===== config.mk =====
export PLATFORM = ihp-sg13g2
export DESIGN_NAME = clock_mode_ctrl_flat
export DESIGN_NICKNAME = d
export VERILOG_FILES = /design/src/rtl/clock_mode_ctrl_pkg.sv /design/src/rtl/clock_mode_ctrl_if.sv /design/src/rtl/button_debounce.sv /design/src/rtl/clock_mode_ctrl.sv /design/src/flat_wrapper.sv
export SDC_FILE = /design/constraint.sdc
export NUM_CORES = 1
export LEC_CHECK = 0
export BUFFER_PORTS_ARGS = -buffer_cell sg13g2_buf_2
export CAP_MARGIN = 15
export CORE_AREA = 20 20 154 157
export DETAILED_ROUTE_END_ITERATION = 6
export DIE_AREA = 0 0 174 177
export GPL_TIMING_DRIVEN = 0
export PLACE_DENSITY = 0.6
export SYNTH_ARGS = -nofsm -noshare
export SYNTH_HDL_FRONTEND = slang
export SYNTH_SLANG_ARGS = --single-unit

===== constraint.sdc =====
create_clock -name clk -period 2.4 [get_ports clk]
set_input_delay 0.48 -clock clk [delete_from_list [all_inputs] [get_ports clk]]
set_output_delay 0.48 -clock clk [all_outputs]
set_load 0.005 [all_outputs]

===== src/rtl/clock_mode_ctrl_pkg.sv =====
// clock_pkg: mode encoding and blink mask bit positions shared by the clock mode controller
package clock_pkg;
   typedef enum logic [1:0] {
      MODE_RUN      = 2'd0,
      MODE_SET_HOUR = 2'd1,
      MODE_SET_MIN  = 2'd2
   } mode_t;
   localparam int BLINK_HOUR = 2;
   localparam int BLINK_MIN  = 1;
   localparam int BLINK_SEC  = 0;
endpackage


===== src/rtl/clock_mode_ctrl_if.sv =====
// clock_mode_ctrl_if: front-panel buttons in, counter enables, mode and blink mask out
interface clock_mode_ctrl_if;
   logic       btn_mode;
   logic       btn_inc;
   logic       sec_inc;
   logic       sec_clr;
   logic       min_inc;
   logic       hour_inc;
   logic [1:0] mode;
   logic [2:0] blink_mask;
   modport master (input btn_mode, btn_inc, output sec_inc, sec_clr, min_inc, hour_inc, mode, blink_mask);
   modport slave (output btn_mode, btn_inc, input sec_inc, sec_clr, min_inc, hour_inc, mode, blink_mask);
endinterface


===== src/rtl/button_debounce.sv =====
// button_debounce: 2-flop synchronizer, stable-count debouncer and one-cycle press pulse
module button_debounce #(
   parameter int DEB_CYCLES = 1_000_000
) (
   input  logic clk,
   input  logic reset_n,
   input  logic btn,
   output logic level,
   output logic press
);
   localparam int CW = $clog2(DEB_CYCLES + 1);
   logic sync1_q, sync1_d, sync2_q, sync2_d, level_q, level_d, prev_q, prev_d, press_q, press_d;
   logic [CW-1:0] cnt_q, cnt_d;
   // accept a new level only after DEB_CYCLES consecutive disagreeing samples; press is the delayed rising edge
   always_comb begin
      sync1_d = btn;
      sync2_d = sync1_q;
      prev_d  = level_q;
      level_d = level_q;
      cnt_d   = '0;
      if (sync2_q != level_q) begin
         if (cnt_q == CW'(DEB_CYCLES - 1)) level_d = sync2_q;
         else cnt_d = cnt_q + 1'b1;
      end
      press_d = level_q & ~prev_q;
   end
   // state registers
   always_ff @(posedge clk or negedge reset_n) begin
      if (!reset_n) begin
         sync1_q <= 1'b0;
         sync2_q <= 1'b0;
         level_q <= 1'b0;
         prev_q  <= 1'b0;
         press_q <= 1'b0;
         cnt_q   <= '0;
      end else begin
         sync1_q <= sync1_d;
         sync2_q <= sync2_d;
         level_q <= level_d;
         prev_q  <= prev_d;
         press_q <= press_d;
         cnt_q   <= cnt_d;
      end
   end
   assign level = level_q;
   assign press = press_q;
endmodule


===== src/rtl/clock_mode_ctrl.sv =====
// clock_mode_ctrl: 1 Hz prescaler, RUN/SET_HOUR/SET_MIN sequencer and blink mask; CLOCK_AUTOREPEAT_EN adds inc auto-repeat
module clock_mode_ctrl
   import clock_pkg::*;
#(
   parameter int TICK_DIV      = 50_000_000,
   parameter int DEB_CYCLES    = 1_000_000,
   parameter int REPEAT_CYCLES = 12_500_000
) (
   input logic              clk,
   input logic              reset_n,
   clock_mode_ctrl_if.master bus
);
   localparam int PW = $clog2(TICK_DIV);
   mode_t state_q, state_d;
   logic [PW-1:0] pre_q, pre_d;
   logic [2:0] mask_q, mask_d;
   logic blink_q, blink_d, sec_inc_q, sec_inc_d, sec_clr_q, sec_clr_d;
   logic min_inc_q, min_inc_d, hour_inc_q, hour_inc_d;
   logic unused_mode_lvl, mode_p, inc_lvl, inc_p, inc_ev, tick, set_mode;
   button_debounce #(.DEB_CYCLES(DEB_CYCLES)) u_mode (
      .clk(clk), .reset_n(reset_n), .btn(bus.btn_mode), .level(unused_mode_lvl), .press(mode_p)
   );
   button_debounce #(.DEB_CYCLES(DEB_CYCLES)) u_inc (
      .clk(clk), .reset_n(reset_n), .btn(bus.btn_inc), .level(inc_lvl), .press(inc_p)
   );
   assign tick     = pre_q == PW'(TICK_DIV - 1);
   assign set_mode = state_q == MODE_SET_HOUR || state_q == MODE_SET_MIN;
`ifdef CLOCK_AUTOREPEAT_EN
   localparam int RW = $clog2(2 * REPEAT_CYCLES + 1);
   logic [RW-1:0] rep_q, rep_d;
   logic rep_fire, rep_hold;
   // time a held inc since its press: first repeat at 2x the period, then every period; cleared on release or mode change
   always_comb begin
      rep_hold = set_mode && inc_lvl && !mode_p;
      rep_fire = rep_hold && rep_q == RW'(2 * REPEAT_CYCLES);
      rep_d    = !rep_hold ? '0 : inc_p ? RW'(1) : rep_fire ? RW'(REPEAT_CYCLES + 1) : rep_q != '0 ? rep_q + 1'b1 : '0;
   end
   // repeat counter register
   always_ff @(posedge clk or negedge reset_n) begin
      if (!reset_n) rep_q <= '0;
      else rep_q <= rep_d;
   end
   assign inc_ev = inc_p | rep_fire;
`else
   logic unused_rep;
   assign unused_rep = inc_lvl & (REPEAT_CYCLES > 0);
   assign inc_ev = inc_p;
`endif
   // mode sequencing, counter enables, prescaler restart and blink mask for the coming cycle
   always_comb begin
      state_d    = state_q;
      pre_d      = tick ? '0 : pre_q + 1'b1;
      sec_inc_d  = 1'b0;
      sec_clr_d  = 1'b0;
      min_inc_d  = 1'b0;
      hour_inc_d = 1'b0;
      case (state_q)
         MODE_RUN: if (mode_p) state_d = MODE_SET_HOUR; else sec_inc_d = tick;
         MODE_SET_HOUR: if (mode_p) state_d = MODE_SET_MIN; else hour_inc_d = inc_ev;
         MODE_SET_MIN:
            if (mode_p) begin
               state_d   = MODE_RUN;
               sec_clr_d = 1'b1;
               pre_d     = '0;
            end else min_inc_d = inc_ev;
         default: state_d = MODE_RUN;
      endcase
      blink_d            = blink_q ^ (tick || pre_q == PW'(TICK_DIV / 2 - 1));
      mask_d[BLINK_HOUR] = state_d == MODE_SET_HOUR && blink_d;
      mask_d[BLINK_MIN]  = state_d == MODE_SET_MIN && blink_d;
      mask_d[BLINK_SEC]  = 1'b0;
   end
   // state and registered outputs
   always_ff @(posedge clk or negedge reset_n) begin
      if (!reset_n) begin
         state_q    <= MODE_RUN;
         pre_q      <= '0;
         blink_q    <= 1'b0;
         mask_q     <= '0;
         sec_inc_q  <= 1'b0;
         sec_clr_q  <= 1'b0;
         min_inc_q  <= 1'b0;
         hour_inc_q <= 1'b0;
      end else begin
         state_q    <= state_d;
         pre_q      <= pre_d;
         blink_q    <= blink_d;
         mask_q     <= mask_d;
         sec_inc_q  <= sec_inc_d;
         sec_clr_q  <= sec_clr_d;
         min_inc_q  <= min_inc_d;
         hour_inc_q <= hour_inc_d;
      end
   end
   assign bus.sec_inc    = sec_inc_q;
   assign bus.sec_clr    = sec_clr_q;
   assign bus.min_inc    = min_inc_q;
   assign bus.hour_inc   = hour_inc_q;
   assign bus.mode       = state_q;
   assign bus.blink_mask = mask_q;
endmodule

===== src/flat_wrapper.sv =====
// flat-port wrapper written by rule: the top's interface ports become plain ports
module clock_mode_ctrl_flat import clock_pkg::*;
#(
   parameter int TICK_DIV      = 50_000_000,
   parameter int DEB_CYCLES    = 1_000_000,
   parameter int REPEAT_CYCLES = 12_500_000
)
  (clk, reset_n, bus_btn_mode, bus_btn_inc, bus_sec_inc, bus_sec_clr, bus_min_inc, bus_hour_inc, bus_mode, bus_blink_mask);
  clock_mode_ctrl_if bus_i ();
  input logic clk;
  input logic reset_n;
  input wire logic [$bits(bus_i.btn_mode)-1:0] bus_btn_mode;
  input wire logic [$bits(bus_i.btn_inc)-1:0] bus_btn_inc;
  output wire logic [$bits(bus_i.sec_inc)-1:0] bus_sec_inc;
  output wire logic [$bits(bus_i.sec_clr)-1:0] bus_sec_clr;
  output wire logic [$bits(bus_i.min_inc)-1:0] bus_min_inc;
  output wire logic [$bits(bus_i.hour_inc)-1:0] bus_hour_inc;
  output wire logic [$bits(bus_i.mode)-1:0] bus_mode;
  output wire logic [$bits(bus_i.blink_mask)-1:0] bus_blink_mask;
  assign bus_i.btn_mode = bus_btn_mode;
  assign bus_i.btn_inc = bus_btn_inc;
  assign bus_sec_inc = bus_i.sec_inc;
  assign bus_sec_clr = bus_i.sec_clr;
  assign bus_min_inc = bus_i.min_inc;
  assign bus_hour_inc = bus_i.hour_inc;
  assign bus_mode = bus_i.mode;
  assign bus_blink_mask = bus_i.blink_mask;
  clock_mode_ctrl #(.TICK_DIV(TICK_DIV), .DEB_CYCLES(DEB_CYCLES), .REPEAT_CYCLES(REPEAT_CYCLES)) u_core (.clk(clk), .reset_n(reset_n), .bus(bus_i));
endmodule

===== ihp-sg13g2_excerpts/config.mk =====
# Excerpt of ihp-sg13g2/config.mk
# A value set with ?= is a default, which the design's own settings replace.
export DONT_USE_CELLS += \
sg13g2_lgcp_1 \
sg13g2_sighold \
sg13g2_slgcp_1 \
sg13g2_dfrbp_2
export IO_PLACER_V ?= Metal2
export IO_PLACER_H ?= Metal3
export MIN_ROUTING_LAYER    ?= Metal2
export MAX_ROUTING_LAYER    ?= Metal5

===== ihp-sg13g2_excerpts/tech.lef =====
# Excerpt of ihp-sg13g2/lef/sg13g2_tech.lef
LAYER Metal2
  TYPE ROUTING ;
  DIRECTION VERTICAL ;
  PITCH 0.48 ;
  WIDTH 0.20 ;
END Metal2
LAYER Metal3
  TYPE ROUTING ;
  DIRECTION HORIZONTAL ;
  PITCH 0.42 ;
  WIDTH 0.20 ;
END Metal3
LAYER Metal4
  TYPE ROUTING ;
  DIRECTION VERTICAL ;
  PITCH 0.48 ;
  WIDTH 0.20 ;
END Metal4
LAYER Metal5
  TYPE ROUTING ;
  DIRECTION HORIZONTAL ;
  PITCH 0.42 ;
  WIDTH 0.20 ;
END Metal5
# Excerpt of ihp-sg13g2/lef/sg13g2_stdcell.lef
SITE CoreSite
  CLASS CORE ;
  SIZE 0.48 BY 3.78 ;
END CoreSite

===== ihp-sg13g2_excerpts/setRC.tcl =====
# Excerpt of ihp-sg13g2/setRC.tcl
# Resistance in kohm and capacitance in pF, per um of wire. Final timing uses extracted values instead.
set_layer_rc -layer Metal2 -resistance 2.53519E-03 -capacitance 1.69121E-04
set_layer_rc -layer Metal3 -resistance 1.54329E-03 -capacitance 1.82832E-04
set_layer_rc -layer Metal4 -resistance 6.31424E-04 -capacitance 1.66454E-04
set_layer_rc -layer Metal5 -resistance 6.84051E-04 -capacitance 8.57431E-05
set_wire_rc -signal -resistance 2.07259E-03 -capacitance 1.73072E-04
set_wire_rc -clock -resistance 2.48603E-03 -capacitance 1.44812E-04

===== ihp-sg13g2_excerpts/cells.lib =====
/* Parts of the Liberty data used for synthesis and timing (excerpt, values as in the source). It
   holds, for a selection of cell families, the type with the most instances after synthesis of run
   1. Some cells of the worst setup path after synthesis of run 1 are included. Delay tables are
   given for some arcs of that path, cut to the rows and columns near its slews and loads.
   Everything else is left out. */
/* ihp-sg13g2/lib/sg13g2_stdcell_typ_1p20V_25C.lib */
library (sg13g2_stdcell_typ_1p20V_25C) {
  delay_model : table_lookup;
  capacitive_load_unit (1,pf);
  leakage_power_unit : "1pW";
  time_unit : "1ns";
  voltage_unit : "1V";
  nom_temperature : 25;
  nom_voltage : 1.2;
  operating_conditions (sg13g2_stdcell_typ_1p20V_25C) {
    process : 1;
    temperature : 25;
    voltage : 1.2;
  }
  lu_table_template (TIMING_DELAY_7x7ds1) {
    variable_1 : input_net_transition;
    variable_2 : total_output_net_capacitance;
  }
  cell (sg13g2_a21oi_1) {
    area : 9.072;
    pin (Y) {
      direction : "output";
      function : "!((A1*A2)+B1)";
      timing () {
        related_pin : "A2";
        timing_sense : negative_unate;
        timing_type : combinational;
        cell_rise (TIMING_DELAY_7x7ds1) {
          index_1 ("0.0186, 0.0966");
          index_2 ("0.001, 0.0234");
          values ( \
            "0.0549455, 0.186451", \
            "0.0831245, 0.219637" \
          );
        }
      }
    }
    pin (A1) {
      direction : "input";
      capacitance : 0.00301392;
    }
    pin (A2) {
      direction : "input";
      capacitance : 0.00304949;
    }
    pin (B1) {
      direction : "input";
      capacitance : 0.00287829;
    }
  }
  cell (sg13g2_dfrbpq_1) {
    area : 48.9888;
    cell_leakage_power : 510.516;
    pin (Q) {
      direction : "output";
      function : "IQ";
    }
    pin (CLK) {
      direction : "input";
      capacitance : 0.00276968;
    }
    pin (D) {
      direction : "input";
      capacitance : 0.00141962;
    }
    pin (RESET_B) {
      direction : "input";
      capacitance : 0.00508666;
    }
    ff (IQ,IQN) {
      clear : "RESET_B'";
      clocked_on : "CLK";
      next_state : "D";
    }
  }
  cell (sg13g2_inv_1) {
    area : 5.4432;
    cell_leakage_power : 63.0032;
    pin (Y) {
      direction : "output";
      function : "!(A)";
    }
    pin (A) {
      direction : "input";
      capacitance : 0.00286745;
    }
  }
  cell (sg13g2_nand4_1) {
    area : 10.8864;
    cell_leakage_power : 91.5718;
    pin (Y) {
      direction : "output";
      function : "!(A*B*C*D)";
      timing () {
        related_pin : "B";
        timing_sense : negative_unate;
        timing_type : combinational;
        cell_fall (TIMING_DELAY_7x7ds1) {
          index_1 ("0.0186, 0.0966, 0.174, 0.3294");
          index_2 ("0.001, 0.0234");
          values ( \
            "0.0712232, 0.249198", \
            "0.0971045, 0.281225", \
            "0.115536, 0.311595", \
            "0.142168, 0.366828" \
          );
        }
      }
    }
    pin (A) {
      direction : "input";
      capacitance : 0.00287103;
    }
    pin (B) {
      direction : "input";
      capacitance : 0.00301034;
    }
    pin (C) {
      direction : "input";
      capacitance : 0.00302907;
    }
    pin (D) {
      direction : "input";
      capacitance : 0.00299934;
    }
  }
  cell (sg13g2_nor2_1) {
    area : 7.2576;
    cell_leakage_power : 82.9235;
    pin (Y) {
      direction : "output";
      function : "!(A+B)";
    }
    pin (A) {
      direction : "input";
      capacitance : 0.00304068;
    }
    pin (B) {
      direction : "input";
      capacitance : 0.00291906;
    }
  }
  cell (sg13g2_nor3_2) {
    area : 16.3296;
    pin (Y) {
      direction : "output";
      function : "!(A+B+C)";
      timing () {
        related_pin : "A";
        timing_sense : negative_unate;
        timing_type : combinational;
        cell_rise (TIMING_DELAY_7x7ds1) {
          index_1 ("0.174, 0.3294, 0.6408");
          index_2 ("0.001, 0.0468, 0.078");
          values ( \
            "0.109775, 0.323608, 0.461461", \
            "0.128533, 0.362803, 0.502901", \
            "0.149125, 0.428172, 0.57874" \
          );
        }
      }
    }
    pin (A) {
      direction : "input";
      capacitance : 0.00575969;
    }
    pin (B) {
      direction : "input";
      capacitance : 0.0057518;
    }
    pin (C) {
      direction : "input";
      capacitance : 0.00557185;
    }
  }
  cell (sg13g2_or3_1) {
    area : 12.7008;
    pin (X) {
      direction : "output";
      function : "(A+B+C)";
      timing () {
        related_pin : "C";
        timing_sense : positive_unate;
        timing_type : combinational;
        cell_fall (TIMING_DELAY_7x7ds1) {
          index_1 ("0.174, 0.3294, 0.6408");
          index_2 ("0.001, 0.0234");
          values ( \
            "0.164365, 0.241043", \
            "0.199386, 0.278259", \
            "0.247848, 0.333104" \
          );
        }
      }
    }
    pin (A) {
      direction : "input";
      capacitance : 0.00259423;
    }
    pin (B) {
      direction : "input";
      capacitance : 0.00252763;
    }
    pin (C) {
      direction : "input";
      capacitance : 0.00240308;
    }
  }
  cell (sg13g2_xor2_1) {
    area : 14.5152;
    cell_leakage_power : 184.817;
    pin (X) {
      direction : "output";
      function : "(A^B)";
    }
    pin (A) {
      direction : "input";
      capacitance : 0.00574527;
    }
    pin (B) {
      direction : "input";
      capacitance : 0.00513561;
    }
  }
}

# The excerpt's cells in the synthesized netlist of run 1

Cells by type:

| cell type        | count | area of all instances (µm²) |
|---|---|---|
| dfrbpq_1         | 85    | 4164.0 |
| nor2_1           | 70    | 508.0 |
| xor2_1           | 35    | 508.0 |
| nand4_1          | 25    | 272.2 |
| inv_1            | 13    | 70.8 |
| a21oi_1          | 5     | 45.4 |
| nor3_2           | 3     | 49.0 |
| or3_1            | 2     | 25.4 |
| other types (17) | 131   | 1422.5 |
| all cells        | 369   | 7065.3 |

# Cell delays on the worst setup path before layout of run 1

OpenSTA, ideal clock, no wires.

Kind: register to register
Clock arrival at the launching flip-flop: 0.0000 ns

Arc by arc:

| cell type | pins   | transitions | slew at the input (ns) | fanout | load capacitance (pF) | cell delay (ns) | output arrival (ns) |
|---|---|---|---|---|---|---|---|
| dfrbpq_1  | CLK->Q | rise->rise  | 0.0000                 | 6      | 0.0200                | 0.2025          | 0.2025 |
| nand4_1   | B->Y   | rise->fall  | 0.0900                 | 6      | 0.0210                | 0.2585          | 0.4610 |
| nor3_2    | A->Y   | fall->rise  | 0.2598                 | 4      | 0.0120                | 0.1744          | 0.6354 |
| nand4_1   | B->Y   | rise->fall  | 0.1272                 | 5      | 0.0160                | 0.2306          | 0.8660 |
| or3_1     | C->X   | fall->fall  | 0.2126                 | 1      | 0.0030                | 0.1800          | 1.0460 |
| a21oi_1   | A2->Y  | fall->rise  | 0.0384                 | 1      | 0.0014                | 0.0645          | 1.1105 |

Arrival time: 1.1105 ns
Required time: 2.2735 ns
Slack: 1.1630 ns

==> run summary, run 1 <==
Power density over cell area -> 367 nW/um^2
Hpwl dp -> 7170 microns
Least-Margin Pin Slew -> 0.463 ns
Worst path cell trace -> nand4_1 -> nor4_1 -> nand4_1 -> nand2b_1 -> buf_1 -> buf_1 -> nor2_1
Clk_skew -> 0.00537 ns
CP Max Fanout -> 8
Skew-Pair Late Insertion Delay -> 0.34 ns
Synth unique cells -> 25
Rows -> 35
Post-route setup slack -> 0.748 ns
Mapped Avg Cell Area -> 19.1 sq um
Initial Utilization -> 40.0%
Commonest non-fill, non-tap cell in the layout -> dfrbpq_1
Worst VDD drop -> 2.02 mV
CP endpoint kind -> flip-flop
Final hold slack -> 0.196 ns
N_diodes -> 0
Metal2 wire length -> 5560 microns
Violated checks -> fanout limit
Status -> finished with violations
Largest net degree at the start of global routing -> 17
Fin crit period -> 1.65 ns
Mapped Nets -> 373
Initial DRC count -> 96
Core area -> 17700 sq um
Setup CP Type -> flip-flop to flip-flop
Max-fanout violation count -> 1
First-pass GRT wire length -> 16400 microns
Total number of vias -> 2699
P&R area growth vs syn -> 9.86%
Maximum clock path buffer count -> 2
DRC -> 0
Synthesized instance count -> 369
Synthesized area -> 7070 sq um
Vias in the first global route -> 2806
Most frequent cells in the layout -> dfrbpq_1, nor2_1, xor2_1, xnor2_1, buf_1
Flops & latches, synth -> 85
Final TNS setup -> 0 ns
Hold/Removal Path Class -> flip-flop to flip-flop
Max Cap Viol -> 0
Die width -> 174 microns
Clock sinks -> 85
Final period utilization -> 68.8%
Fraction of layout cells with a size suffix above 1 -> 7.48%
Final setup fails -> 0
Slowest cell delay on critical path -> 0.36 ns
Post-synthesis sequential area ratio -> 58.9%
Die H -> 177 microns
Tapcell Cnt -> 0
CTS tree -> done
Post-cts sizing count -> 0
Family with the most delay on the worst path -> simple AND/OR/NAND/NOR gates
DR WL Metal4 -> 70 microns
DR WL Metal3 -> 4330 microns
Final layout net count -> 423
I/O Buffers -> 11
Crit path required time -> 2.62 ns
FMAX -> 605 MHz
Ys Warns -> 1
Cells on Worst Hold Path -> 0
Final hold vios -> 0
Final WL -> 9980 microns
Fin util -> 44.0%
Worst-path clk slew -> 0.04 ns
Crit start category -> flip-flop
Vias per cell -> 6.31
Placement Setup Slack -> 0.739 ns
Die Area -> 30800 sq um
CTS hold repair buffers -> 0
R2R depth -> 7
Critical-path top delay cell -> nand4_1
Worst path depth -> 7
CTS root buffer -> buf_4
Unrepaired setup endpoints after global routing -> false
Initial antenna violation count -> 0
Congestion Overflow GR -> 0
Antenna-violating nets left -> 0
WL/cell -> 23.3 microns
GP Congestion -> 0.495
1st-pass router iterations -> 4
Total Power -> 2.85 mW
Slew Limit Headroom -> 81.5%
# IOs -> 13
Leak pwr -> 651 nW
Worst EP arrival -> 1.87 ns
Worst path bufs/invs -> 2
Total track usage -> 4.62%
H-tree Lvls -> 4
Setup repair bufs after CTS -> 0
Num CTS Buffers -> 17
Final Max Tran Viols -> 0
-- sequential cells by signal, indices dropped and copies added (netlist names), 2 cells and up --
| register | flops |
|---|---|
| u_core.bus.blink_mask | 2 |
| u_core.u_inc.cnt_q | 20 |
| u_core.u_mode.cnt_q | 20 |
| u_core.bus.mode | 2 |
| u_core.pre_q | 26 |
-- synth_stat cells (all sizes together) --
cell	number	share of area (%)
nand4	25	3.9
and3	9	1.6
nor2	70	7.2
mux2	2	0.51
o21ai	3	0.39
inv	13	1.0
xnor2	28	5.8
and4	9	1.8
or2	2	0.26
nor3	6	1.1
xor2	35	7.2
a21oi	5	0.64
tielo	1	0.10
nand3	16	2.1
nand3b	1	0.18
nor4	16	2.5
nand2b	4	0.51
nor2b	5	0.64
and2	4	0.51
or3	2	0.36
buf	8	0.85
dfrbpq	85	59
nand2	20	2.1
-- layer usage --
metal   GRT usage (%)  share of wire (%)
Metal3           7.38                 43
Metal2           11.6                 56
Metal4              0               0.70
Metal5              0               0.13
-- path summary, 6_finish.rpt --
path | slack [ns] | startpoint | endpoint
setup / recovery | 0.75 | u_core.pre_q[0] | u_core.pre_q[19]
setup reg to reg | 0.75 | u_core.pre_q[0] | u_core.pre_q[19]
hold / removal | 0.20 | u_core.u_inc.sync1_q | u_core.u_inc.sync2_q
hold reg to reg | 0.20 | u_core.u_inc.sync1_q | u_core.u_inc.sync2_q
max in group asynchronous | 1.16 | reset_n | u_core.u_mode.cnt_q[3]
min in group asynchronous | 0.62 | reset_n | u_core.u_inc.cnt_q[7]
-- area by class of cell --
class | count | area, sq um
buffer | 8 | 59.9
clock buffer | 17 | 392
tie | 1 | 7.26
fill | 1041 | 9890
timing repair buffer | 31 | 245
multi-input combinational | 262 | 2760
sequential | 85 | 4160
clock inverter | 11 | 59.9
inverter | 13 | 70.8
-- metrics by stage --
step | cell area (sq um) | instances
2_1_floorplan | 7070 | 369
3_3_place_gp | 7170 | 380
3_5_place_dp | 7310 | 400
4_1_cts | 7760 | 428
5_1_grt | 7760 | 428
6_report | 7760 | 428
-- report_power, final --
group | switching (mW) | internal (mW)
Sequential | 0.00717 | 1.92
Clock | 0.367 | 0.516
Combinational | 0.0298 | 0.0119
Total | 0.404 | 2.45
-- logic make-up (layout without fill, tap and decap cells) --
family | after synthesis | in the layout | share of synthesized area, %
simple gates | 189 | 189 | 24.6
flops | 85 | 85 | 58.9
buf+inv | 21 | 80 | 1.85
mux | 2 | 2 | 0.514
other cells | 1 | 1 | 0.103
compound gates | 8 | 8 | 1.03
xor+xnor | 63 | 63 | 12.9
No activity file was read; power rests on OpenSTA's default activity.
==> inputs of run 2 (changes only) <==
--- a/config.mk
+++ b/config.mk
@@ -5,11 +5,12 @@
 export SDC_FILE = /design/constraint.sdc
 export NUM_CORES = 1
 export LEC_CHECK = 0
+export ABC_AREA = 1
 export BUFFER_PORTS_ARGS = -buffer_cell sg13g2_buf_2
 export CAP_MARGIN = 15
-export CORE_AREA = 20 20 154 157
+export CORE_AREA = 20 20 152 155
 export DETAILED_ROUTE_END_ITERATION = 6
-export DIE_AREA = 0 0 174 177
+export DIE_AREA = 0 0 172 175
 export GPL_TIMING_DRIVEN = 0
 export PLACE_DENSITY = 0.6
 export SYNTH_ARGS = -nofsm -noshare
==> constraint.sdc (replaced) <==
create_clock -name clk -period 1.65 [get_ports clk]
set_input_delay 0.33 -clock clk [delete_from_list [all_inputs] [get_ports clk]]
set_output_delay 0.33 -clock clk [all_outputs]
set_load 0.005 [all_outputs]
==> run summary, run 2 <==
Status -> finished with violations
Violated checks -> fanout limit, setup timing
Max-fanout violation count -> 1 (unchanged)
Least-Margin Pin Slew -> 0.380 ns (-0.0837 ns)
I/O Buffers -> 11 (unchanged)
Metal4 GRT Util -> 0.193% (+0.19 points)
Power density over cell area -> 500 nW/um^2 (+36%)
Setup CP Type -> flip-flop to flip-flop
CTS tree -> done
Slowest cell delay on critical path -> 0.20 ns (-0.16 ns)
First-pass GRT wire length -> 17900 microns (+8.9%)
Vias per cell -> 5.57 (-12%)
Vias in the first global route -> 3116 (+11%)
Crit start category -> flip-flop
Initial DRC count -> 85 (-11%)
Most frequent cell after synthesis -> dfrbpq_1
Mapped Avg Cell Area -> 16.8 sq um (-12%)
Number of flip-flops in the largest register -> 26 (unchanged)
CP endpoint kind -> flip-flop
Metal3 Use GR -> 8.00% (+0.63 points)
Synthesized instance count -> 404 (+9.5%)
Post-route setup slack -> -0.00659 ns (-0.754 ns)
Worst-path clk slew -> 0.03 ns (about the same)
1st-pass router iterations -> 4 (unchanged)
Hold/Removal Path Class -> primary input to flip-flop
Antenna-violating nets left -> 0 (unchanged)
Initial antenna violation count -> 0 (unchanged)
Die H -> 175 microns (-1.1%)
Final hold vios -> 0 (unchanged)
Biggest regs -> u_core.pre_q: 26 flops, u_core.u_inc.cnt_q: 20 flops, u_core.u_mode.cnt_q: 20 flops
Critical-path top delay cell -> dfrbpq_2
Final TNS setup -> -0.00659 ns (-0.00659 ns)
Min-delay src -> bus_btn_mode
Final setup fails -> 1 (+1)
Synth unique cells -> 23 (-8.0%)
Top cells by area, synth -> dfrbpq_1, nor3_1, nor2_1
Top reg by flops -> u_core.pre_q
Worst VDD drop -> 6.00 mV (+200%)
Fraction of layout cells with a size suffix above 1 -> 18.2% (+11 points)
R2R depth -> 13 (+6)
Synth top area share -> 61.2% (+2.3 points)
DRC -> 0 (unchanged)
Post-synth top cells -> dfrbpq_1, nor2_1, inv_1
Clock sinks -> 85 (unchanged)
Die width -> 172 microns (-1.1%)
CTS hold repair buffers -> 0 (unchanged)
Worst path depth -> 13 (+6)
N_diodes -> 0 (unchanged)
CP Max Fanout -> 4 (-4)
Final instance area -> 8280 sq um (+6.7%)
H-tree Lvls -> 4 (unchanged)
WL/cell -> 19.5 microns (-16%)
# IOs -> 13 (unchanged)
Final layout net count -> 539 (+27%)
CTS root buffer -> buf_4
Family with the most delay on the worst path -> simple AND/OR/NAND/NOR gates
Tapcell Cnt -> 0 (unchanged)
Worst path bufs/invs -> 3 (+1)
P&R area growth vs syn -> 21.8%
Total track usage -> 5.14% (+0.52 points)
Commonest non-fill, non-tap cell in the layout -> buf_1
Ys Warns -> 1 (unchanged)
Maximum clock path buffer count -> 2 (unchanged)
Final WL -> 10600 microns (+6.1%)
Leak pwr -> 609 nW (-6.5%)
Cells on Worst Hold Path -> 1 (+1)
Worst path cell trace -> nand3_1 -> buf_2 -> nor3_2 -> nand3_1 -> nor3_2 -> nand3_1 -> nor3_2 -> nand3_1 -> buf_4 -> buf_1 -> nor2b_2 -> nand2b_1 -> and3_1
Hpwl dp -> 6870 microns (-4.2%)
Most frequent cells in the layout -> buf_1, dfrbpq_1, inv_1, nor2_1, nor3_1
Skew-Pair Late Insertion Delay -> 0.33 ns (about the same)
Initial Utilization -> 39.1% (-0.93 points)
Fin crit period -> 1.66 ns (+0.00423 ns)
Slew Limit Headroom -> 84.9% (+3.3 points)
Crit path launch -> u_core.pre_q[0]
Congestion Overflow GR -> 0 (unchanged)
Unrepaired setup endpoints after global routing -> true
Clk_skew -> 0.00501 ns (-0.000360 ns)
GP Congestion -> 0.461 (-6.9%)
Core area -> 17400 sq um (-1.4%)
Final Max Tran Viols -> 0 (unchanged)
Flops & latches, synth -> 85 (unchanged)
Crit path required time -> 1.86 ns (-0.76 ns)
Max Cap Viol -> 0 (unchanged)
Worst EP arrival -> 1.87 ns (about the same)
Placed inst area -> 7050 sq um (-3.6%)
Grt peak-use layer -> Metal2
Cell mode on critical path -> nand3_1
Largest net degree at the start of global routing -> 17 (unchanged)
Fillers -> 1018 (-2.2%)
Largest area contributor in the netlist -> dfrbpq_1
Rows -> 35 (unchanged)
Die Area -> 30100 sq um (-2.3%)
Total Power -> 4.14 mW (+45%)
Top FF cell, synth -> dfrbpq_1
Total number of vias -> 3029 (+12%)
Mapped Nets -> 408 (+9.4%)
Final period utilization -> 100% (+32 points)
Synthesized area -> 6800 sq um (-3.7%)
Critical R2R Launch -> u_core.pre_q[0]
Post-synthesis sequential area ratio -> 61.2% (+2.3 points)
FMAX -> 604 MHz (-0.26%)
Num CTS Buffers -> 17 (unchanged)
Placement Setup Slack -> -0.291 ns (-1.03 ns)
Metal2 GRT Util -> 12.9% (+1.2 points)
[run 2: stage by stage]
stage               hold slack [ns]  utilization (%)  cells
floorplan                     0.184                -    404
global placement              0.185             39.7    415
detailed placement            0.184             40.5    435
CTS                          0.0643             47.2    552
global route                 0.0407             47.6    544
finish                       0.0827             47.6    544
[run 2: repair_timing]
| item | 4_1_cts | 5_1_grt |
|---|---|---|
| gates resized for setup | 14 | 38 |
| hold endpoints to repair | 0 | 0 |
| setup endpoints to repair | 21 | 42 |
| gates cloned | 0 | 0 |
| pin swaps | 25 | 33 |
| setup buffers | 89 | 25 |
[run 2: cell families after synthesis]
| group | synth area share (%) |
|---|---|
| buffers and inverters | 5.39 |
| AND/OR/NAND/NOR | 30.4 |
| multiplexers | 0.533 |
| AO/OA/AOI/OAI | 1.33 |
| flip-flops | 61.2 |
| other | 0.107 |
| XOR/XNOR | 1.07 |
[run 2: path summary, 6_finish.rpt]
| check | end | slack [ns] |
|---|---|---|
| max in group asynchronous | u_core.u_inc.prev_q | 0.81 |
| hold reg to reg | u_core.u_mode.sync2_q | 0.20 |
| min in group asynchronous | u_core.pre_q[4] | 0.46 |
| hold / removal | u_core.u_mode.sync1_q | 0.08 |
| setup / recovery | u_core.pre_q[22] | -0.007 |
| setup reg to reg | u_core.pre_q[22] | -0.007 |
[run 2: cell type report]
| type | count | area [sq um] | share of cell area, % |
|---|---|---|---|
| inverters | 62 | 348 | 4.20 |
| tie cells | 1 | 7.26 | 0.0876 |
| multi-input cells | 252 | 2410 | 29.2 |
| repair buffers | 112 | 858 | 10.4 |
| clock buffers | 17 | 392 | 4.73 |
| flip-flops and latches | 85 | 4170 | 50.4 |
| plain buffers | 4 | 29.0 | 0.350 |
| clock inverters | 11 | 59.9 | 0.723 |
[run 2: layer usage]
metal | routed length [microns] | up-vias
Metal5 | 0 | -
Metal3 | 4310 | 49
Metal4 | 232 | 0
Metal1 | - | 1657
Metal2 | 6050 | 1323
[run 2: report_power, final]
group	switching, mW	internal (mW)
logic	0.0471	0.0176
registers	0.00475	2.79
clock network	0.529	0.750
